This design was run with a modified .lib file in place of the original IHP SG13G2 PDK's. Gate delays, capacitances and power were changed (see the excerpt below), so these are not the results of the original IHP SG13G2. The PDK's .lef, .gds and wire RC files are unchanged.

File: config.mk
export PLATFORM = ihp-sg13g2
export DESIGN_NAME = issue_scoreboard
export DESIGN_NICKNAME = d
export VERILOG_FILES = /design/src/rtl/issue_scoreboard_pkg.sv /design/src/rtl/reg_scoreboard.sv /design/src/rtl/issue_scoreboard.sv
export SDC_FILE = /design/constraint.sdc
export NUM_CORES = 1
export LEC_CHECK = 0
export ABC_AREA = 1
export BUFFER_PORTS_ARGS = -buffer_cell sg13g2_buf_2
export CAP_MARGIN = 20
export CORE_MARGIN = 35
export CORE_UTILIZATION = 30
export CTS_BUF_LIST = sg13g2_buf_8
export DETAILED_ROUTE_END_ITERATION = 12
export GPL_ROUTABILITY_DRIVEN = 0
export HOLD_SLACK_MARGIN = 0.03
export LIB_FILES = /design/modified/sg13g2_stdcell_typ_1p20V_25C.lib
export SYNTH_ARGS = -nofsm -noshare
export SYNTH_HDL_FRONTEND = slang
export SYNTH_SLANG_ARGS = --single-unit
File: constraint.sdc
create_clock -name clk -period 1.51 [get_ports clk]
set_input_delay 0.2265 -clock clk [delete_from_list [all_inputs] [get_ports clk]]
set_output_delay 0.2265 -clock clk [all_outputs]
set_load 0.05 [all_outputs]
File: src/rtl/issue_scoreboard_pkg.sv
// Shared encodings for the issue scoreboard (package issue_pkg).
// The field encodings match the ones decode_unit produces.
package issue_pkg;

    localparam int NREG = 32;

    typedef enum logic [1:0] {
        ST_RUN     = 2'd0,
        ST_WAIT_BR = 2'd1,
        ST_HALT    = 2'd2
    } state_t;

    localparam logic [1:0] WB_NONE    = 2'd0;
    localparam logic [1:0] WB_RD      = 2'd1;
    localparam logic [1:0] WB_ADDR    = 2'd2;

    localparam logic [1:0] JMP_SEQ    = 2'd0;
    localparam logic [1:0] JMP_JUMP   = 2'd1;
    localparam logic [1:0] JMP_BRANCH = 2'd2;

    localparam logic [1:0] MEM_NONE   = 2'd0;
    localparam logic [1:0] MEM_LOAD   = 2'd1;
    localparam logic [1:0] MEM_STORE  = 2'd2;

endpackage

File: src/rtl/reg_scoreboard.sv
// Busy-register vector: one set and one clear per cycle, set wins on a collision.
// Register x0 is never marked busy.
import issue_pkg::*;

module reg_scoreboard (
    input  logic            clk,
    input  logic            rst,
    input  logic            set_en,
    input  logic [4:0]      set_rd,
    input  logic            clr_en,
    input  logic [4:0]      clr_rd,
    output logic [NREG-1:0] busy
);

    logic [NREG-1:0] set_mask;
    logic [NREG-1:0] clr_mask;

    always_comb begin
        set_mask = '0;
        clr_mask = '0;
        if (set_en) set_mask[set_rd] = 1'b1;
        if (clr_en) clr_mask[clr_rd] = 1'b1;
    end

    always_ff @(posedge clk or posedge rst) begin
        if (rst)
            busy <= '0;
        else
            busy <= ((busy & ~clr_mask) | set_mask) & {{(NREG-1){1'b1}}, 1'b0};
    end

endmodule

File: src/rtl/issue_scoreboard.sv
// Issue register with RAW/WAW hazard, memory-limit and branch stalls; halts on decode faults.
// Optional macro ISSUE_SCOREBOARD_WB_BYPASS_EN lets a retiring writeback unblock issue in the same cycle.
//
// state      | meaning
// ST_RUN     | normal issue
// ST_WAIT_BR | jump/branch issued, waiting for br_resolve
// ST_HALT    | decode fault accepted, stuck until rst
import issue_pkg::*;

module issue_scoreboard #(
    parameter int MEM_MAX = 2
) (
    input  logic        clk,
    input  logic        rst,
    input  logic        dec_valid,
    output logic        dec_ready,
    input  logic [4:0]  dec_rd,
    input  logic [31:0] dec_active_reg,
    input  logic [1:0]  dec_wb_op,
    input  logic [1:0]  dec_jmp_op,
    input  logic [1:0]  dec_mem_op,
    input  logic        dec_fault,
    output logic        iss_valid,
    input  logic        iss_ready,
    output logic [4:0]  iss_rd,
    output logic [1:0]  iss_wb_op,
    output logic [1:0]  iss_jmp_op,
    output logic [1:0]  iss_mem_op,
    input  logic        wb_valid,
    input  logic [4:0]  wb_rd,
    input  logic        mem_done,
    input  logic        br_resolve,
    output logic [31:0] busy_regs,
    output logic        fault_o,
    output logic        halted
);

    localparam logic [2:0] MEM_LIMIT = 3'(MEM_MAX);

    state_t          state;
    logic [2:0]      mem_cnt;
    logic [NREG-1:0] busy_eff;
    logic            hazard;
    logic            slot_free;
    logic            mem_ok;
    logic            in_run;
    logic            accept;
    logic            take_fault;
    logic            mem_inc;
    logic            mem_dec;

`ifdef ISSUE_SCOREBOARD_WB_BYPASS_EN
    always_comb begin
        busy_eff = busy_regs;
        if (wb_valid) busy_eff[wb_rd] = 1'b0;
    end
`else
    assign busy_eff = busy_regs;
`endif

    assign hazard     = (|(dec_active_reg & busy_eff)) ||
                        ((dec_wb_op != WB_NONE) && (dec_rd != 5'd0) && busy_eff[dec_rd]);
    assign slot_free  = !iss_valid || iss_ready;
    assign mem_ok     = (dec_mem_op == MEM_NONE) || (mem_cnt < MEM_LIMIT);
    assign in_run     = (state == ST_RUN);
    assign take_fault = dec_valid && dec_fault && in_run;
    assign accept     = dec_valid && !dec_fault && in_run && !hazard && slot_free && mem_ok;
    assign dec_ready  = take_fault || accept;

    assign mem_inc = accept && (dec_mem_op != MEM_NONE);
    assign mem_dec = mem_done && (mem_cnt != 3'd0);

    reg_scoreboard u_busy (
        .clk    (clk),
        .rst    (rst),
        .set_en (accept && (dec_wb_op != WB_NONE)),
        .set_rd (dec_rd),
        .clr_en (wb_valid),
        .clr_rd (wb_rd),
        .busy   (busy_regs)
    );

    always_ff @(posedge clk or posedge rst) begin
        if (rst) begin
            state   <= ST_RUN;
            fault_o <= 1'b0;
            halted  <= 1'b0;
        end else begin
            case (state)
                ST_RUN: begin
                    if (take_fault) begin
                        state   <= ST_HALT;
                        fault_o <= 1'b1;
                        halted  <= 1'b1;
                    end else if (accept && (dec_jmp_op != JMP_SEQ)) begin
                        state <= ST_WAIT_BR;
                    end
                end
                ST_WAIT_BR: if (br_resolve) state <= ST_RUN;
                ST_HALT:    state <= ST_HALT;
                default:    state <= ST_RUN;
            endcase
        end
    end

    // Simultaneous increment and decrement cancel; the limit check keeps the count <= MEM_MAX.
    always_ff @(posedge clk or posedge rst) begin
        if (rst)
            mem_cnt <= 3'd0;
        else if (mem_inc && !mem_dec)
            mem_cnt <= mem_cnt + 3'd1;
        else if (!mem_inc && mem_dec)
            mem_cnt <= mem_cnt - 3'd1;
    end

    always_ff @(posedge clk or posedge rst) begin
        if (rst) begin
            iss_valid  <= 1'b0;
            iss_rd     <= 5'd0;
            iss_wb_op  <= WB_NONE;
            iss_jmp_op <= JMP_SEQ;
            iss_mem_op <= MEM_NONE;
        end else if (accept) begin
            iss_valid  <= 1'b1;
            iss_rd     <= dec_rd;
            iss_wb_op  <= dec_wb_op;
            iss_jmp_op <= dec_jmp_op;
            iss_mem_op <= dec_mem_op;
        end else if (iss_ready) begin
            iss_valid <= 1'b0;
        end
    end

endmodule

File: ihp-sg13g2_excerpts/config.mk
# Excerpt of ihp-sg13g2/config.mk
# The design's config.mk overrides what is set with ?=.
export DONT_USE_CELLS += \
sg13g2_lgcp_1 \
sg13g2_sighold \
sg13g2_slgcp_1 \
sg13g2_dfrbp_2
export MIN_ROUTING_LAYER    ?= Metal2
export MAX_ROUTING_LAYER    ?= Metal5
File: ihp-sg13g2_excerpts/tech.lef
# Excerpt of ihp-sg13g2/lef/sg13g2_tech.lef
LAYER Metal2
  TYPE ROUTING ;
  DIRECTION VERTICAL ;
  PITCH 0.48 ;
  WIDTH 0.20 ;
END Metal2
LAYER Metal3
  TYPE ROUTING ;
  DIRECTION HORIZONTAL ;
  PITCH 0.42 ;
  WIDTH 0.20 ;
END Metal3
LAYER Metal4
  TYPE ROUTING ;
  DIRECTION VERTICAL ;
  PITCH 0.48 ;
  WIDTH 0.20 ;
END Metal4
LAYER Metal5
  TYPE ROUTING ;
  DIRECTION HORIZONTAL ;
  PITCH 0.42 ;
  WIDTH 0.20 ;
END Metal5
# Excerpt of ihp-sg13g2/lef/sg13g2_stdcell.lef
SITE CoreSite
  CLASS CORE ;
  SIZE 0.48 BY 3.78 ;
END CoreSite
File: ihp-sg13g2_excerpts/setRC.tcl
# Excerpt of ihp-sg13g2/setRC.tcl
# kohm/um and pF/um, for estimates until the routed wires are extracted.
set_layer_rc -layer Metal2 -resistance 2.53519E-03 -capacitance 1.69121E-04
set_layer_rc -layer Metal3 -resistance 1.54329E-03 -capacitance 1.82832E-04
set_layer_rc -layer Metal4 -resistance 6.31424E-04 -capacitance 1.66454E-04
set_layer_rc -layer Metal5 -resistance 6.84051E-04 -capacitance 8.57431E-05
set_wire_rc -signal -resistance 2.07259E-03 -capacitance 1.73072E-04
set_wire_rc -clock -resistance 2.48603E-03 -capacitance 1.44812E-04
File: ihp-sg13g2_excerpts/modified/cells.lib
/* modified .lib (not the original values) */
/* Excerpt of the modified library that the flow read. It holds, for a selection of cell families,
   the type with the most instances after synthesis (run 1). It also covers part of the worst setup
   path after layout (run 1). Delay tables are given for some arcs of that path, cut to the rows and
   columns near its slews and loads. Further tables are examples, with their first few index points
   only. Other cells, attributes and tables are omitted. */
/* /design/modified/sg13g2_stdcell_typ_1p20V_25C.lib (modified) */
library (sg13g2_stdcell_typ_1p20V_25C) {
  delay_model : table_lookup;
  capacitive_load_unit (1,pf);
  leakage_power_unit : "1pW";
  time_unit : "1ns";
  voltage_unit : "1V";
  input_threshold_pct_fall : 50;
  input_threshold_pct_rise : 50;
  nom_voltage : 1.2;
  output_threshold_pct_fall : 50;
  output_threshold_pct_rise : 50;
  slew_lower_threshold_pct_fall : 20;
  slew_lower_threshold_pct_rise : 20;
  slew_upper_threshold_pct_fall : 80;
  slew_upper_threshold_pct_rise : 80;
  power_lut_template (POWER_7x7ds1) {
    variable_1 : input_transition_time;
    variable_2 : total_output_net_capacitance;
  }
  lu_table_template (TIMING_DELAY_7x7ds1) {
    variable_1 : input_net_transition;
    variable_2 : total_output_net_capacitance;
  }
  power_lut_template (passive_POWER_7x1ds1) {
    variable_1 : input_transition_time;
  }
  cell (sg13g2_a21o_1) {
    area : 12.7008;
    cell_leakage_power : 245.359;
    pin (X) {
      direction : "output";
      function : "((A1*A2)+B1)";
      timing () {
        related_pin : "A1";
        timing_sense : positive_unate;
        timing_type : combinational;
        cell_rise (TIMING_DELAY_7x7ds1) {
          index_1 ("0.0186, 0.0966, 0.174");
          index_2 ("0.001, 0.0234");
          values ( \
            "0.136499, 0.255967", \
            "0.197127, 0.316806", \
            "0.240093, 0.36167" \
          );
        }
      }
    }
    pin (A1) {
      direction : "input";
      capacitance : 0.00214689;
    }
    pin (A2) {
      direction : "input";
      capacitance : 0.0022178;
    }
    pin (B1) {
      direction : "input";
      capacitance : 0.00207899;
    }
  }
  cell (sg13g2_and4_1) {
    area : 14.5152;
    cell_leakage_power : 186.848;
    pin (X) {
      direction : "output";
      function : "(A*B*C*D)";
      timing () {
        related_pin : "A";
        timing_sense : positive_unate;
        timing_type : combinational;
        cell_rise (TIMING_DELAY_7x7ds1) {
          index_1 ("0.0186, 0.0966");
          index_2 ("0.001, 0.0234, 0.039");
          values ( \
            "0.13654, 0.23598, 0.290662", \
            "0.172632, 0.272896, 0.32748" \
          );
        }
      }
    }
    pin (A) {
      direction : "input";
      capacitance : 0.00244086;
    }
    pin (B) {
      direction : "input";
      capacitance : 0.00257066;
    }
    pin (C) {
      direction : "input";
      capacitance : 0.00256593;
    }
    pin (D) {
      direction : "input";
      capacitance : 0.00257412;
    }
  }
  cell (sg13g2_buf_1) {
    area : 7.2576;
    cell_leakage_power : 178.714;
    pin (X) {
      direction : "output";
      function : "A";
    }
    pin (A) {
      direction : "input";
      capacitance : 0.00215022;
    }
  }
  cell (sg13g2_buf_8) {
    area : 23.5872;
    pin (X) {
      direction : "output";
      function : "A";
      timing () {
        related_pin : "A";
        timing_sense : positive_unate;
        timing_type : combinational;
        cell_fall (TIMING_DELAY_7x7ds1) {
          index_1 ("0.0966, 0.174");
          index_2 ("0.001, 0.1872");
          values ( \
            "0.123244, 0.20535", \
            "0.153673, 0.23844" \
          );
        }
      }
    }
    pin (A) {
      direction : "input";
      capacitance : 0.00813749;
    }
  }
  cell (sg13g2_dfrbpq_1) {
    area : 48.9888;
    cell_leakage_power : 602.409;
    pin (Q) {
      direction : "output";
      function : "IQ";
    }
    pin (CLK) {
      direction : "input";
      capacitance : 0.00213265;
      internal_power () {
        rise_power (passive_POWER_7x1ds1) {
          index_1 ("0.0186, 0.0966");
          values ( \
            "0.00651761, 0.00628969" \
          );
        }
      }
    }
    pin (D) {
      direction : "input";
      capacitance : 0.00109311;
    }
    pin (RESET_B) {
      direction : "input";
      capacitance : 0.00391673;
    }
    ff (IQ,IQN) {
      clear : "RESET_B'";
      clocked_on : "CLK";
      next_state : "D";
    }
  }
  cell (sg13g2_dfrbpq_2) {
    area : 50.8032;
    pin (Q) {
      direction : "output";
      function : "IQ";
      timing () {
        related_pin : "CLK";
        timing_sense : non_unate;
        timing_type : rising_edge;
        cell_fall (TIMING_DELAY_7x7ds1) {
          index_1 ("0.0186, 0.0966, 0.174");
          index_2 ("0.001, 0.0468");
          values ( \
            "0.176804, 0.242919", \
            "0.216635, 0.282674", \
            "0.243469, 0.309503" \
          );
        }
      }
    }
    pin (CLK) {
      direction : "input";
      capacitance : 0.00213988;
    }
    pin (D) {
      direction : "input";
      capacitance : 0.00109593;
    }
    pin (RESET_B) {
      direction : "input";
      capacitance : 0.00395065;
    }
    ff (IQ,IQN) {
      clear : "RESET_B'";
      clocked_on : "CLK";
      next_state : "D";
    }
  }
  cell (sg13g2_inv_1) {
    area : 5.4432;
    cell_leakage_power : 122.226;
    pin (Y) {
      direction : "output";
      function : "!(A)";
    }
    pin (A) {
      direction : "input";
      capacitance : 0.00197854;
    }
  }
  cell (sg13g2_inv_2) {
    area : 7.2576;
    pin (Y) {
      direction : "output";
      function : "!(A)";
      timing () {
        related_pin : "A";
        timing_sense : negative_unate;
        timing_type : combinational;
        cell_rise (TIMING_DELAY_7x7ds1) {
          index_1 ("0.0186, 0.0966");
          index_2 ("0.001, 0.0468, 0.078");
          values ( \
            "0.0257498, 0.121395, 0.183671", \
            "0.0484754, 0.182471, 0.247244" \
          );
        }
      }
    }
    pin (A) {
      direction : "input";
      capacitance : 0.00391567;
    }
  }
  cell (sg13g2_mux2_1) {
    area : 18.144;
    cell_leakage_power : 364.582;
    pin (X) {
      direction : "output";
      function : "(!S*A0)+(S*A1)";
      timing () {
        related_pin : "A0";
        timing_sense : positive_unate;
        timing_type : combinational;
        cell_rise (TIMING_DELAY_7x7ds1) {
          index_1 ("0.0186, 0.0966");
          index_2 ("0.001, 0.0234");
          values ( \
            "0.0855388, 0.162", \
            "0.12399, 0.200812" \
          );
        }
      }
    }
    pin (A0) {
      direction : "input";
      capacitance : 0.00255811;
    }
    pin (A1) {
      direction : "input";
      capacitance : 0.00265384;
    }
    pin (S) {
      direction : "input";
      capacitance : 0.00464629;
    }
  }
  cell (sg13g2_nand2_1) {
    area : 7.2576;
    cell_leakage_power : 175.49;
    pin (Y) {
      direction : "output";
      function : "!(A*B)";
      timing () {
        related_pin : "B";
        timing_sense : negative_unate;
        timing_type : combinational;
        cell_fall (TIMING_DELAY_7x7ds1) {
          index_1 ("0.0186, 0.0966, 0.174");
          index_2 ("0.001, 0.0234, 0.039");
          values ( \
            "0.052942, 0.193544, 0.289707", \
            "0.0901385, 0.249241, 0.346587", \
            "0.111697, 0.296502, 0.398643" \
          );
        }
      }
      internal_power () {
        related_pin : "B";
        rise_power (POWER_7x7ds1) {
          index_1 ("0.0186, 0.0966");
          index_2 ("0.001, 0.0234");
          values ( \
            "0.00180306, 0.00193944", \
            "0.00166205, 0.00181361" \
          );
        }
      }
    }
    pin (A) {
      direction : "input";
      capacitance : 0.00199129;
    }
    pin (B) {
      direction : "input";
      capacitance : 0.0020549;
    }
  }
  cell (sg13g2_nor2_1) {
    area : 7.2576;
    cell_leakage_power : 105.313;
    pin (Y) {
      direction : "output";
      function : "!(A+B)";
    }
    pin (A) {
      direction : "input";
      capacitance : 0.00252376;
    }
    pin (B) {
      direction : "input";
      capacitance : 0.00242282;
    }
  }
  cell (sg13g2_nor2_2) {
    area : 10.8864;
    pin (Y) {
      direction : "output";
      function : "!(A+B)";
      timing () {
        related_pin : "B";
        timing_sense : negative_unate;
        timing_type : combinational;
        cell_rise (TIMING_DELAY_7x7ds1) {
          index_1 ("0.0186, 0.0966, 0.174");
          index_2 ("0.001, 0.0234");
          values ( \
            "0.0524929, 0.167846", \
            "0.0871785, 0.225179", \
            "0.105027, 0.273126" \
          );
        }
      }
    }
    pin (A) {
      direction : "input";
      capacitance : 0.00481676;
    }
    pin (B) {
      direction : "input";
      capacitance : 0.00465159;
    }
  }
  cell (sg13g2_o21ai_1) {
    area : 9.072;
    cell_leakage_power : 173.497;
    pin (Y) {
      direction : "output";
      function : "!((A1+A2)*B1)";
      timing () {
        related_pin : "A1";
        timing_sense : negative_unate;
        timing_type : combinational;
        cell_rise (TIMING_DELAY_7x7ds1) {
          index_1 ("0.0186, 0.0966");
          index_2 ("0.001, 0.0234, 0.039");
          values ( \
            "0.100262, 0.33544, 0.496476", \
            "0.143022, 0.384048, 0.545508" \
          );
        }
      }
      internal_power () {
        related_pin : "B1";
        rise_power (POWER_7x7ds1) {
          index_1 ("0.0186, 0.0966");
          index_2 ("0.001, 0.0234, 0.039");
          values ( \
            "0.00132913, 0.00173218, 0.0017262", \
            "0.00120876, 0.00154695, 0.00157753" \
          );
        }
      }
    }
    pin (A1) {
      direction : "input";
      capacitance : 0.00262981;
    }
    pin (A2) {
      direction : "input";
      capacitance : 0.00260567;
    }
    pin (B1) {
      direction : "input";
      capacitance : 0.00250351;
    }
  }
  cell (sg13g2_tielo) {
    area : 7.2576;
    cell_leakage_power : 133.05;
    pin (L_LO) {
      direction : "output";
      function : "0";
    }
  }
  cell (sg13g2_xnor2_1) {
    area : 14.5152;
    cell_leakage_power : 401.22;
    pin (Y) {
      direction : "output";
      function : "!(A^B)";
      timing () {
        related_pin : "A";
        timing_sense : non_unate;
        timing_type : combinational;
        cell_rise (TIMING_DELAY_7x7ds1) {
          index_1 ("0.0186, 0.0966");
          index_2 ("0.001, 0.0234");
          values ( \
            "0.0777864, 0.266573", \
            "0.117171, 0.312574" \
          );
        }
      }
    }
    pin (A) {
      direction : "input";
      capacitance : 0.00444121;
    }
    pin (B) {
      direction : "input";
      capacitance : 0.00401976;
    }
  }
}
Results with the modified .lib:
-- After elaboration in Yosys (flattened, before gate mapping)
Index checks and enable logic that the tools add are counted.
Widths: inputs -> output; s select.
- add/sub/neg operators: 2
- $lt $le $gt $ge: 5
- equal/unequal tests: 4
- multiplexer cells: 16
- bitwise logic cells: 4
- reductions and logical operators: 38
- operator list (kind ; number):
    $and 32x32->32 ; 2
    $mux 32 ; 2
    $not 32->32 ; 1
    $or 32x32->32 ; 1
    $reduce_or 32->1 ; 1
    $logic_and 1x1->1 ; 17
    $lt 5x6->1 const B ; 2
    $demux 1 s5 ; 2
    $ge 5x1->1 const B ; 2
    $reduce_bool 2->1 ; 5
    $mux 2 ; 3
    $mux 3 ; 2
    $pmux 2 s3 ; 1
    $bmux 1 s5 ; 1
    $logic_not 1->1 ; 5
    $mux 1 ; 5
    $reduce_bool 5->1 ; 1
    $logic_not 2->1 ; 2
    $logic_or 1x1->1 ; 4
    $reduce_and 2->1 ; 2
    $add 3x1->3 const B ; 1
    $lt 3x2->1 const B ; 1
    $ne 3x1->1 const B ; 1
    $reduce_bool 3->1 ; 1
    other kinds (4) ; 4
- flip-flop bits (word level): 49
- input bits: 56
- output and inout bits: 47
- word-level logic and storage cells: 78

-- Logic depth before layout (Yosys ltp)
Gate-level depths: netlist (run 1).
- depth after elaboration: 13
- mapped depth: 17
- gate-level depth less buffers: 17

-- Cells and area by module
A second synthesis (run 1) with hierarchy kept.
- cells, all modules: 464
- area total of the unflattened synthesis: 5920.4 um^2
- modules (own cells, without submodules) (module ; instances ; cells an instance ; area an instance (um^2) ; seq. area each (um^2)):
    reg_scoreboard ; 1 ; 204 ; 2964.7 ; 1518.7
    issue_scoreboard ; 1 ; 260 ; 2955.7 ; 881.8

-- Least setup slack after synthesis (run 1)
No wires, ideal clock.
- path kind: register to output
- from: register u_busy.busy[18]
- to: output dec_ready
- data arrival time: 1723 ps
- data required time: 1283 ps
- setup slack: -440 ps
- cell stages (with the launch flop): 13
- path buffers: 1
- cells stage by stage: dfrbpq_1 nand3_1 nand2_1 inv_1 nand2_1 nand2_1 nand2_1 nor2_1 nand2_1 nand2_2 nand2_2 buf_1 nand2_1
- cells in the longest elaborated chain, start to end: 9
- elaborated cells between the ends (all ways): 11
- classes of those cells: mux: 2; bitwise: 1; reduce/logical: 8
- RTL lines (what ; RTL line ; text):
    start, declared ; reg_scoreboard.sv:12 ; output logic [NREG-1:0] busy
    start signal, assigned ; reg_scoreboard.sv:29 ; busy <= ((busy & ~clr_mask) | set_mask) & {{(NREG-1){1'b1}}, 1'b0};
    $bmux 1 s5 ; issue_scoreboard.sv:62 ; ((dec_wb_op != WB_NONE) && (dec_rd != 5'd0) && busy_eff[dec_rd]);
    $mux 1 (implied by the code) ; issue_scoreboard.sv:62 ;
    $logic_and 1x1->1 ; issue_scoreboard.sv:62 ;
    $logic_or 1x1->1 * ; issue_scoreboard.sv:61 ; assign hazard = (|(dec_active_reg & busy_eff)) ||
    $logic_not 1->1 * ; issue_scoreboard.sv:67 ; assign accept = dec_valid && !dec_fault && in_run && !hazard && slot_free && mem_ok;
    $logic_and 1x1->1 * (3 in series) ; issue_scoreboard.sv:67 ;
    $logic_or 1x1->1 * ; issue_scoreboard.sv:68 ; assign dec_ready = take_fault || accept;
    end, declared ; issue_scoreboard.sv:16 ; output logic dec_ready,
Mark *: on every way between the ends. The rest lies on a longest branch, timed or not. The select of a mux whose other input is x is not followed.

-- Worst setup path in the final report (run 1)
- from: register u_busy.busy[26]
- to: register u_busy.busy[14]
- cells in the longest elaborated chain, start to end: 11
- elaborated cells between the ends (all ways): 13
- classes of those cells: mux: 3; bitwise: 2; reduce/logical: 8
- RTL lines (what ; RTL line ; text):
    $bmux 1 s5 ; issue_scoreboard.sv:62 ;
    $mux 1 (implied by the code) ; issue_scoreboard.sv:62 ;
    $logic_and 1x1->1 ; issue_scoreboard.sv:62 ;
    $logic_or 1x1->1 * ; issue_scoreboard.sv:61 ;
    $logic_not 1->1 * ; issue_scoreboard.sv:67 ;
    $logic_and 1x1->1 * (3 in series) ; issue_scoreboard.sv:67 ;
    $logic_and 1x1->1 * ; issue_scoreboard.sv:76 ; .set_en (accept && (dec_wb_op != WB_NONE)),
    $mux 32 * ; reg_scoreboard.sv:21 ; if (set_en) set_mask[set_rd] = 1'b1;
    $or 32x32->32 * ; reg_scoreboard.sv:29 ;
Marks and branches as above.
A chain may end at the register's enable or synchronous reset.

-- Cells and area after synthesis (run 1), for the excerpt's cell types
- cells by type (cell type ; number ; area (um^2)):
    nand2_1 ; 134 ; 972.5
    o21ai_1 ; 80 ; 725.8
    dfrbpq_1 ; 49 ; 2400.5
    inv_1 ; 38 ; 206.8
    nor2_1 ; 12 ; 87.1
    buf_1 ; 8 ; 58.1
    nor2_2 ; 3 ; 32.7
    mux2_1 ; 2 ; 36.3
    and4_1 ; 1 ; 14.5
    xnor2_1 ; 1 ; 14.5
    a21o_1 ; 1 ; 12.7
    tielo ; 1 ; 7.3
    types not in the excerpt (9) ; 76 ; 727.6
    all cells ; 406 ; 5296.2

-- Slew, load and delay along the final worst setup path (run 1)
With extracted wires. A load is pins plus wire; the timer also models wire resistance, so a delay can differ from the table's value at that load.
- path kind: register to register
- clock arrival at the launching flip-flop: 0.2181 ns
- arc by arc (cell type ; arc ; transitions ; input wire delay (ns) ; input transition (ns) ; output load (pF) ; cell delay (ns)):
    dfrbpq_2 ; CLK->Q ; rise->fall ; 0.0000 ; 0.0344 ; 0.0070 ; 0.1935
    buf_1 ; A->X ; fall->fall ; 0.0001 ; 0.0267 ; 0.0106 ; 0.0982
    nand3_1 ; C->Y ; fall->rise ; 0.0001 ; 0.0511 ; 0.0044 ; 0.0826
    nand2_1 ; B->Y ; rise->fall ; 0.0001 ; 0.0740 ; 0.0033 ; 0.0952
    o21ai_1 ; A1->Y ; fall->rise ; 0.0000 ; 0.0571 ; 0.0044 ; 0.1573
    nand2_1 ; A->Y ; rise->fall ; 0.0000 ; 0.1240 ; 0.0051 ; 0.1200
    nor2_2 ; B->Y ; fall->rise ; 0.0000 ; 0.0867 ; 0.0052 ; 0.1079
    nand2_2 ; B->Y ; rise->fall ; 0.0000 ; 0.0857 ; 0.0079 ; 0.1068
    nand2_2 ; A->Y ; fall->rise ; 0.0001 ; 0.0706 ; 0.0090 ; 0.0712
    nand2_2 ; A->Y ; rise->fall ; 0.0001 ; 0.0561 ; 0.0156 ; 0.1103
    inv_2 ; A->Y ; fall->rise ; 0.0001 ; 0.0932 ; 0.0084 ; 0.0687
    nand2_2 ; B->Y ; rise->fall ; 0.0001 ; 0.0532 ; 0.0204 ; 0.1340
    buf_8 ; A->X ; fall->fall ; 0.0003 ; 0.1094 ; 0.0436 ; 0.1468
    buf_16 ; A->X ; fall->fall ; 0.0010 ; 0.0413 ; 0.0331 ; 0.0979
    o21ai_1 ; A1->Y ; fall->rise ; 0.0004 ; 0.0279 ; 0.0080 ; 0.1796
- data arrival time: 1.9906 ns
- data required time: 1.5577 ns
- setup slack: -0.4329 ns

Results with the modified .lib:
==> results of run 1 <==
## repair_timing
action,in CTS,in global routing
setup buffers,12,3
pin swaps,25,14
gates resized for setup,45,14
endpoints found under the setup margin,48,48
gates cloned,0,0
## power groups by stage
stage	clock network (mW)	registers, mW	logic (mW)
2_1_floorplan	0	1.76	0.349
5_1_grt	0.646	1.41	1.41
6_report	0.584	1.38	1.29
3_5_place_dp	0	1.39	1.18
4_1_cts	0.596	1.39	1.26
3_3_place_gp	0	1.39	1.15
## sequential cells by signal (all words and copies together), names as in the netlist
name and count:
u_busy.busy 31, state 2, halted 1, iss_mem_op 2, mem_cnt 3, iss_valid 1
iss_jmp_op 2, iss_wb_op 2, iss_rd 5
## path summary, 6_finish.rpt
check                                            endpoint
max in group asynchronous        iss_wb_op[0]$_DFFE_PP0P_
worst max-delay path            u_busy.busy[14]$_DFF_PP0_
worst max register to register  u_busy.busy[14]$_DFF_PP0_
worst min-delay path                 state[0]$_DFFE_PP0P_
worst min register to register      iss_rd[2]$_DFFE_PP0P_
min in group asynchronous          mem_cnt[2]$_DFFE_PP0P_
## final cells by class
class,count,share of cell area (%)
Clock buffer,9,2.68
Clock inverter,7,0.481
Inverter,40,2.96
Multi-Input combinational cell,301,33.3
Sequential cell,49,30.9
Tie cell,1,0.0917
Timing Repair Buffer,236,29.6
## critical path, stage by stage (launching register included)
cell and delay [ps]:
dfrbpq_2 190, buf_1 100, nand3_1 80, nand2_1 100, o21ai_1 160, nand2_1 120, nor2_2 110, nand2_2 110
nand2_2 70, nand2_2 110, inv_2 70, nand2_2 130, buf_8 150, buf_16 100, o21ai_1 180
## placed cells by master (no fill, tap or decap), drive strengths merged
cell and instances:
nand4 7, a21o 1, nand2 137, dfrbpq 49, nand3 43, xnor2 1, o21ai 80, tielo 1
inv 47, nor2b 2, mux2 2, and4 1, buf 245, nor3 7, nor2 15, nand2b 5
## per-layer routing
| metal | global-route usage (%) | vias up | wire length, um |
|---|---|---|---|
| Metal3 | 9.77 | 144 | 8450 |
| Metal1 | - | 1850 | - |
| Metal4 | 0.240 | 0 | 778 |
| Metal5 | 0 | - | 0 |
| Metal2 | 13.6 | 1639 | 9130 |
## kinds of logic after synthesis
logic type             after synthesis  share of synthesized area (%)
XOR/XNOR                             1                          0.274
flip-flops                          49                           45.3
AO/OA/AOI/OAI                       81                           13.9
other                                1                          0.137
AND/OR/NAND/NOR                    217                           32.7
buffers and inverters               55                           6.92
multiplexers                         2                          0.685
## per-stage QoR
step	cell area, um^2	setup slack, ps	TNS [ps]	hold slack, ps	utilization [%]
floorplan	5410	-159	-5870	304	-
finish	7920	-433	-14490	197	46.5
CTS	7780	-414	-14790	184	45.7
detailed placement	7140	-705	-27810	337	41.9
global placement	7140	-615	-24750	330	41.9
global route	7920	-604	-22640	186	46.5
==> metrics, run 1 <==
non-filler cells, final=roughly 640; mapped cell area=between 5000 and 6000 um^2; Leakage Power=about 1300 nW; Max Fclk=between 500 and 600 MHz; slack of the worst reg-to-reg path=-430 ps; clock sink count=just under 50; Switch Pwr=roughly 1.3 mW; maximum VDD drop=between 0.005 and 0.006 V; final hold vios=0; Slew @ Worst Pin=approximately 340 ps; Crit Path Class=flip-flop to flip-flop; Yosys reg bits=just under 50; RSZ-0062 raised after global routing=yes; hold crit path type=input pin to flip-flop; hold_sp=br_resolve; vias in the first global route=approximately 3600; CTS tree=built; power share of the combinational group=between 30% and 40%; CTS buffer count=9; vias per cell=about 5.7; die width=about 200 um; min Tclk post-route=a little under 2000 ps; post-DP HPWL=~15000 um; synth cell count leaders=nand2_1 (134), o21ai_1 (80), dfrbpq_1 (49); DR WL/cell=~29 um; Well Taps=0; Net Count, Synth=between 400 and 500; DRT Wirelength=18400 um; Seq/Total Area, Yosys=approximately 45%; first-pass GRT wire length=26700 um; worst-path maximum fanout=8; core area=roughly 17000 um^2; synthesized instance count=between 400 and 500; Clock Power Share=approximately 18%; failing checks=setup timing; WP data arrival=between 1500 and 2000 ps; yosys warns=1; GRT overflow=0; Routed Antenna Nets=0; worst endpoint required time=~1600 ps; Slew Limit Fails=0; outcome=complete, but fails checks; number of instances in the placed design=roughly 610; Clock Latency Late Sink=between 200 and 250 ps; syn avg cell area=roughly 13 um^2; Global Route Usage Sum=5.81%; Hold Path Stages=2; footprint of the multi-input gates=between 2000 and 3000 um^2; Reg2Reg Depth=14; IO Count=103; hold buffer count at cts=0; Remaining DRCs=0; Critical Path Source Type=flip-flop; Die Height=just over 200 um; share of cells above drive strength 1=31.9%; drt first pass iters=4; Nets=~700; initial DRC count=~240; H-tree depth=3; fin crit share=129%; clk_skew=around 9 ps; FF/Latch Area=between 2000 and 2500 um^2; antenna cells=0; top cells by area, synth=dfrbpq_1 (45%), nand2_1 (18%), o21ai_1 (14%); Fillers=~1100; max cap viols=0; Final WS setup=-433 ps; number of max-fanout violations in the final report=0; area leader, netlist=dfrbpq_1; num rows=34; vias post-DR=3633; port buffer count=100; P_int=1.94 mW; clk root buf=buf_8; Max clock buf depth=2; largest net degree at the start of global routing=9; setup violation total in the final timing report=48; initial antenna violation count=0; Power Dens Cells=412 nW/um^2; Area growth syn-to-layout=49.5%; most frequent cell after synthesis=nand2_1; Initial Util=just over 30%; Switching Fraction=40.4%; Tot Pwr=roughly 3.3 mW; Post-synth top flop=dfrbpq_1; area share of the largest cell type after synthesis=around 45%; register share of total power=42.4%; Die ar.=41200 um^2; Worst R2R Start=u_busy.busy[26]$_DFF_PP0_; Worst-path clk slew=about 40 ps; Worst Setup SP=u_busy.busy[26]$_DFF_PP0_; Worst Setup End Kind=flip-flop; count of cell types in the netlist=21; Slew HR=between 80% and 90%
Power figures use the tool's default switching activity.
==> run 2, diff against run 1 <==
--- a/config.mk
+++ b/config.mk
@@ -17,4 +17,5 @@
 export LIB_FILES = /design/modified/sg13g2_stdcell_typ_1p20V_25C.lib
 export SYNTH_ARGS = -nofsm -noshare
 export SYNTH_HDL_FRONTEND = slang
+export SYNTH_HIERARCHICAL = 1
 export SYNTH_SLANG_ARGS = --single-unit
==> constraint.sdc (replaced) <==
create_clock -name clk -period 1.51 [get_ports clk]
set_input_delay 0.2265 -clock clk [delete_from_list [all_inputs] [get_ports clk]]
set_output_delay 0.2265 -clock clk [all_outputs]
set_load 0.1 [all_outputs]
Results with the modified .lib:
==> run 2 against run 1 <==
  * The flow still finishes with violations (setup timing)
  * Critical path depth decreased by 2
  * Cell area rose by 6.8%
  * Combinational power increased by 4%
  * Wire length grew 6.7%
  * First-iteration DRC count decreased by 39%
  * Hold slack better by 17 ps
  * Sequential share of layout area down 1.8 points
  * Clock-buffer cell count unchanged
  * Critical endpoint is now u_busy/busy[3]$_DFF_PP0_
==> metrics, run 2 <==
synthesized instance count=around 460; largest registers=u_busy/busy x31, iss_rd x5, mem_cnt x3; Die Height=210 um; DR WL/cell=between 20 and 30 um; vias per cell=around 5.4; top cells by area, synth=dfrbpq_1 (41%), nand2_1 (25%), nand3_1 (5.2%); Power Dens Cells=between 300 and 400 nW/um^2; Leakage Power=approximately 1600 nW; syn avg cell area=~13 um^2; largest net degree at the start of global routing=9; die width=between 200 and 250 um; Die ar.=44300 um^2; Clock Power Share=18.0%; synth cell count leaders=nand2_1 (200), dfrbpq_1 (49), inv_1 (40); initial antenna violation count=0; antenna cells=0; IO Count=between 100 and 150; Nets=740; area share of the largest cell type after synthesis=40.5%; Reg with most FFs=u_busy/busy; DRT Wirelength=between 15000 and 20000 um; vias post-DR=3740; Max Fclk=475 MHz; first-pass GRT wire length=28500 um; maximum VDD drop=slightly below 0.007 V; hold crit path type=input pin to flip-flop; num rows=36; clk_skew=4.62 ps; Seq/Total Area, Yosys=about 40%; min Tclk post-route=2110 ps; Worst Setup End Kind=flip-flop; number of max-fanout violations in the final report=0; initial DRC count=roughly 150; H-tree depth=3; fin crit share=139%; Final WS setup=-596 ps; clk root buf=buf_8; Slew Limit Fails=0; Remaining DRCs=0; FF/Latch Area=2460 um^2; share of cells above drive strength 1=a little under half; Crit Path Class=flip-flop to flip-flop; Slew @ Worst Pin=385 ps; CTS tree=built; WP data arrival=2190 ps; power share of the combinational group=about two fifths; Clock Latency Late Sink=220 ps; Switching Fraction=43.8%; GRT overflow=0; P_int=approximately 1.8 mW; final hold vios=0; Routed Antenna Nets=0; Place WS=-798 ps; Slew HR=a little over four fifths; commonest non-fill, non-tap cell in the layout=nand2_1; max FFs per register=31; Yosys reg bits=49; Max clock buf depth=2; mapped cell area=between 5000 and 6000 um^2; RSZ-0062 raised after global routing=yes; commonest cells after routing, fill and taps aside=nand2_1 (128), buf_2 (121), nand2_2 (99); max cap viols=0; Area growth syn-to-layout=42.8%; vias in the first global route=3912; Critical Path Source Type=flip-flop; Initial Util=between 30 and 40%; Switch Pwr=about 1.4 mW; drt first pass iters=4; Well Taps=0; most frequent cell after synthesis=nand2_1; clock sink count=49; outcome=complete, but fails checks; Fillers=roughly 1200; Worst-path clk slew=approximately 40 ps; worst endpoint required time=around 1600 ps; area leader, netlist=dfrbpq_1; Tot Pwr=between 3 and 4 mW; register share of total power=40.5%; CTS buffer count=9; core area=roughly 19000 um^2; number of instances in the placed design=roughly 660; Core Util, Final=approximately 44%; failing checks=setup timing; port buffer count=around 100; worst-path maximum fanout=8; yosys warns=4; non-filler cells, final=roughly 700; setup violation total in the final timing report=48; count of cell types in the netlist=30; post-DP HPWL=roughly 17000 um; Post-synth top flop=dfrbpq_1; footprint of the multi-input gates=about 3400 um^2; Net Count, Synth=520; Global Route Usage Sum=5.77%
## run 2: changes by cell type after synthesis, moves of 3 or more
| cell | previous run | this run |
|---|---|---|
| buf_1 | 8 | 2 |
| inv_2 | 0 | 11 |
| mux2_1 | 2 | 7 |
| nand2_1 | 134 | 200 |
| nand2_2 | 3 | 27 |
| nand3_1 | 43 | 34 |
| nand4_1 | 7 | 17 |
| nor2_2 | 3 | 6 |
| nor2b_2 | 0 | 6 |
| nor3_1 | 7 | 1 |
| nor3_2 | 0 | 8 |
| o21ai_1 | 80 | 13 |
| or2_1 | 0 | 4 |
## run 2: worst max-delay path, cell delays in order, from the launching register on
cell      delay (ps)
dfrbpq_2         200
buf_1             90
nand2_2           80
nand4_1          190
nor2_1           130
nand4_1          190
nor4_2           200
nand3b_1         220
inv_2            100
buf_1            100
and3_2           270
nand2_2          130
nand2_2           70
## run 2: repair_timing
item	in CTS	in global routing
setup endpoints to repair	48	48
pin swaps	35	15
gates resized for setup	38	33
endpoints found under the hold margin	0	0
setup buffers	5	5
hold buffers	0	0
## run 2: final cells by class
| class | count | area share (%) |
|---|---|---|
| Clock inverter | 7 | 0.451 |
| Timing Repair Buffer | 216 | 23.9 |
| Clock buffer | 9 | 2.51 |
| Sequential cell | 49 | 29.1 |
| Tie cell | 1 | 0.0858 |
| Multi-Input combinational cell | 352 | 39.7 |
| Inverter | 55 | 4.23 |
## run 2: kinds of logic (layout without fill, tap and decap cells)
group	count (synthesis)	after routing	synth area share, %
and+or+nand+nor	330	330	47.4
DFF	49	49	40.5
xor gates and xnor gates	1	1	0.245
buffers and inverters	62	287	7.36
muxes	7	7	2.15
AOI/OAI and AO/OA	14	14	2.21
other	1	1	0.123
## run 2: metal layers
layer,GRT usage (%),up-vias,part of all wire [%],wire (um)
Metal2,14.0,1680,52,10100
Metal3,9.36,123,43,8490
Metal1,-,1937,-,-
Metal5,0,-,0,0
Metal4,0.145,0,4.9,958
## run 2: worst paths after layout
path,start,to,slack [ps],cells past startpoint
worst max-delay path,u_busy/busy[24]$_DFF_PP0_,u_busy/busy[3]$_DFF_PP0_,-600,12
worst min-delay path,br_resolve,state[0]$_DFFE_PP0P_,210,2
worst max register to register,u_busy/busy[24]$_DFF_PP0_,u_busy/busy[3]$_DFF_PP0_,-600,12
worst min register to register,iss_rd[4]$_DFFE_PP0P_,iss_rd[4]$_DFFE_PP0P_,330,2
max in group asynchronous,rst,u_busy/busy[3]$_DFF_PP0_,710,3
min in group asynchronous,rst,mem_cnt[0]$_DFFE_PP0P_,440,2
## run 2: per-stage QoR
stage / instance area [um^2] / setup TNS (ps) / hold slack (ps)
final: 8460 / -24780 / 214
after floorplan: 6150 / -14880 / 316
after global routing: 8460 / -33870 / 209
after CTS: 8240 / -23900 / 220
after detailed placement: 7790 / -33060 / 329
after global placement: 7790 / -31260 / 325
## run 2: power groups by stage
stage / Clock, mW / Sequential, mW / Combinational [mW]
after CTS: 0.588 / 1.30 / 1.32
final: 0.577 / 1.30 / 1.34
after global placement: 0 / 1.30 / 1.28
after global routing: 0.634 / 1.32 / 1.43
after floorplan: 0 / 1.90 / 0.362
after detailed placement: 0 / 1.31 / 1.29
==> run 3, diff against run 2 <==
--- a/config.mk
+++ b/config.mk
@@ -6,7 +6,7 @@
 export NUM_CORES = 1
 export LEC_CHECK = 0
 export ABC_AREA = 1
-export BUFFER_PORTS_ARGS = -buffer_cell sg13g2_buf_2
+export BUFFER_PORTS_ARGS = -buffer_cell sg13g2_buf_4
 export CAP_MARGIN = 20
 export CORE_MARGIN = 35
 export CORE_UTILIZATION = 30
Results with the modified .lib:
==> run 3 against run 2 <==
  * The run still ends with setup timing unresolved
  * Sequential power hardly changed
  * Via count is 0.32% lower
  * Total power is 1.3% higher
  * Cell area is 4.7% higher
  * Largest cell class unchanged
  * First-iteration DRC count is 45% higher
  * Die area stayed put
  * Utilization is 2.1 points higher
  * Clock power is 2% lower
  * Critical endpoint is now u_busy/busy[28]$_DFF_PP0_
  * Clock skew is 1.6 ps lower
  * Register-to-register slack hardly changed
  * Combinational power is 3% higher
  * Non-clock buffer count is 4 lower
==> metrics, run 3 (synthesis results as in run 2) <==
outcome=complete, but fails checks; vias post-DR=3728; CTS tree=built; Max clock buf depth=2; Worst Setup End Kind=flip-flop; Max Fclk=about 470 MHz; Die Height=210 um; Slew HR=roughly 83%; DP Area=8280 um^2; WP data arrival=2210 ps; Nets=736; setup violation total in the final timing report=between 40 and 50; post-route cell area=between 8000 and 9000 um^2; drt first pass iters=4; initial antenna violation count=0; post-DP HPWL=approximately 17000 um; Reg with most FFs=u_busy/busy; failing checks=setup timing; RSZ-0062 raised after global routing=yes; Routed Antenna Nets=0; num rows=36; Initial Util=between 30 and 40%; initial DRC count=about 220; Worst-path clk slew=about 40 ps; maximum VDD drop=0.00703 V; vias per cell=5.44; share of cells above drive strength 1=44.5%; number of instances in the placed design=660; hold crit path type=input pin to flip-flop; Worst R2R Start=u_busy/busy[10]$_DFF_PP0_; GRT overflow=0; Slew Limit Fails=0; first-pass GRT wire length=28800 um; worst-path maximum fanout=4; clk_skew=between 3 and 4 ps; largest registers=u_busy/busy x31, iss_rd x5, mem_cnt x3; Crit Path Class=flip-flop to flip-flop; Global Route Usage Sum=between 5 and 6%; Core Util, Final=a little under half; Remaining DRCs=0; max cap viols=0; commonest cells after routing, fill and taps aside=nand2_1 (136), buf_4 (100), nand2_2 (91); Power Dens Cells=368 nW/um^2; Clock Latency Late Sink=approximately 220 ps; clock sink count=about 50; slack of the worst reg-to-reg path=-610 ps; clk root buf=buf_8; Hold Path Stages=2; core area=roughly 19000 um^2; DRT Wirelength=roughly 19000 um; H-tree depth=3; min Tclk post-route=2120 ps; commonest non-fill, non-tap cell in the layout=nand2_1; Worst Setup SP=u_busy/busy[10]$_DFF_PP0_; hold_sp=br_resolve; worst hold slack=around 230 ps; non-filler cells, final=~690; Worst Hold End=state[0]$_DFFE_PP0P_; Worst R2R End=u_busy/busy[28]$_DFF_PP0_; Reg2Reg Depth=12; die width=approximately 210 um; port buffer count=101; Leakage Power=roughly 1500 nW; number of max-fanout violations in the final report=0; max FFs per register=31; IO Count=about 100; Well Taps=0; largest net degree at the start of global routing=9; setup TNS=-23800 ps; Die ar.=about 44000 um^2; worst endpoint required time=around 1600 ps; CTS buffer count=9; Slew @ Worst Pin=~430 ps; Area growth syn-to-layout=49.5%; Critical Path Source Type=flip-flop; Final WS setup=-609 ps; DR WL/cell=between 20 and 30 um; final hold vios=0; antenna cells=0; fin crit share=140%; vias in the first global route=~3900
-- run 3: changes by cell type in the layout (fill, tap and decap cells not counted) --
cell      before  now
dfrbpq_2      33   32
nand2_1      128  136
nand2_2       99   91
inv_1         40   42
nor4_2         1    0
buf_2        121   18
dfrbpq_1      16   17
inv_2         17   15
buf_8         14   19
nor4_1         1    2
buf_16         4    0
buf_4          0  100
buf_1         86   84
-- run 3: what timing repair did --
item	CTS	global route
hold buffers	0	0
gates cloned	0	0
pin swaps	46	11
resized for setup	45	13
setup endpoints to repair	48	48
setup buffers	6	3
-- run 3: critical path, stage by stage (launching register included) --
cell and delay (ps):
dfrbpq_2 200, nand2_2 60, nand4_1 190, nor2_1 150
nand4_1 190, nor4_1 230, nand3b_1 270, inv_2 120
inv_4 60, nor3_2 150, buf_2 190, nand2_1 100
nand2_1 80
-- run 3: how the worst max path moves through the flow --
| stage | to | slack [ps] | cells past startpoint |
|---|---|---|---|
| after CTS | dec_ready | -560 | 12 |
| after global placement | u_busy/busy[1]$_DFF_PP0_ | -730 | 15 |
| after global routing | u_busy/busy[28]$_DFF_PP0_ | -770 | 12 |
| final | u_busy/busy[28]$_DFF_PP0_ | -610 | 12 |
| after floorplan | u_busy/busy[13]$_DFF_PP0_ | -470 | 11 |
| after detailed placement | u_busy/busy[5]$_DFF_PP0_ | -740 | 15 |
-- run 3: power breakdown --
part	internal, mW	switching (mW)
combinational	0.371	1.01
clock	0.266	0.301
sequential	1.22	0.0850
total	1.86	1.40
-- run 3: cell type report --
type                            instances  area, um^2
Tie cell                                1        7.26
Sequential cell                        49        2460
Multi-Input combinational cell        352        3320
Fill cell                            1196       10200
Timing Repair Buffer                  212        2460
Clock buffer                            9         212
Clock inverter                          7        38.1
Inverter                               55         354
-- run 3: stage by stage --
stage | setup WS [ps] | power, mW
after floorplan | -470 | 2.27
after global placement | -728 | 2.65
after detailed placement | -745 | 2.67
after CTS | -558 | 3.27
after global routing | -770 | 3.44
final | -609 | 3.26
-- run 3: layer usage --
layer   track usage, %  wire (um)  part of all wire (%)  vias to the layer above
Metal5               0         28                  0.14                        -
Metal4           0.280       1090                   5.6                        3
Metal3            9.16       8390                    43                      143
Metal2            14.6       9950                    51                     1643
Metal1               -          -                     -                     1939
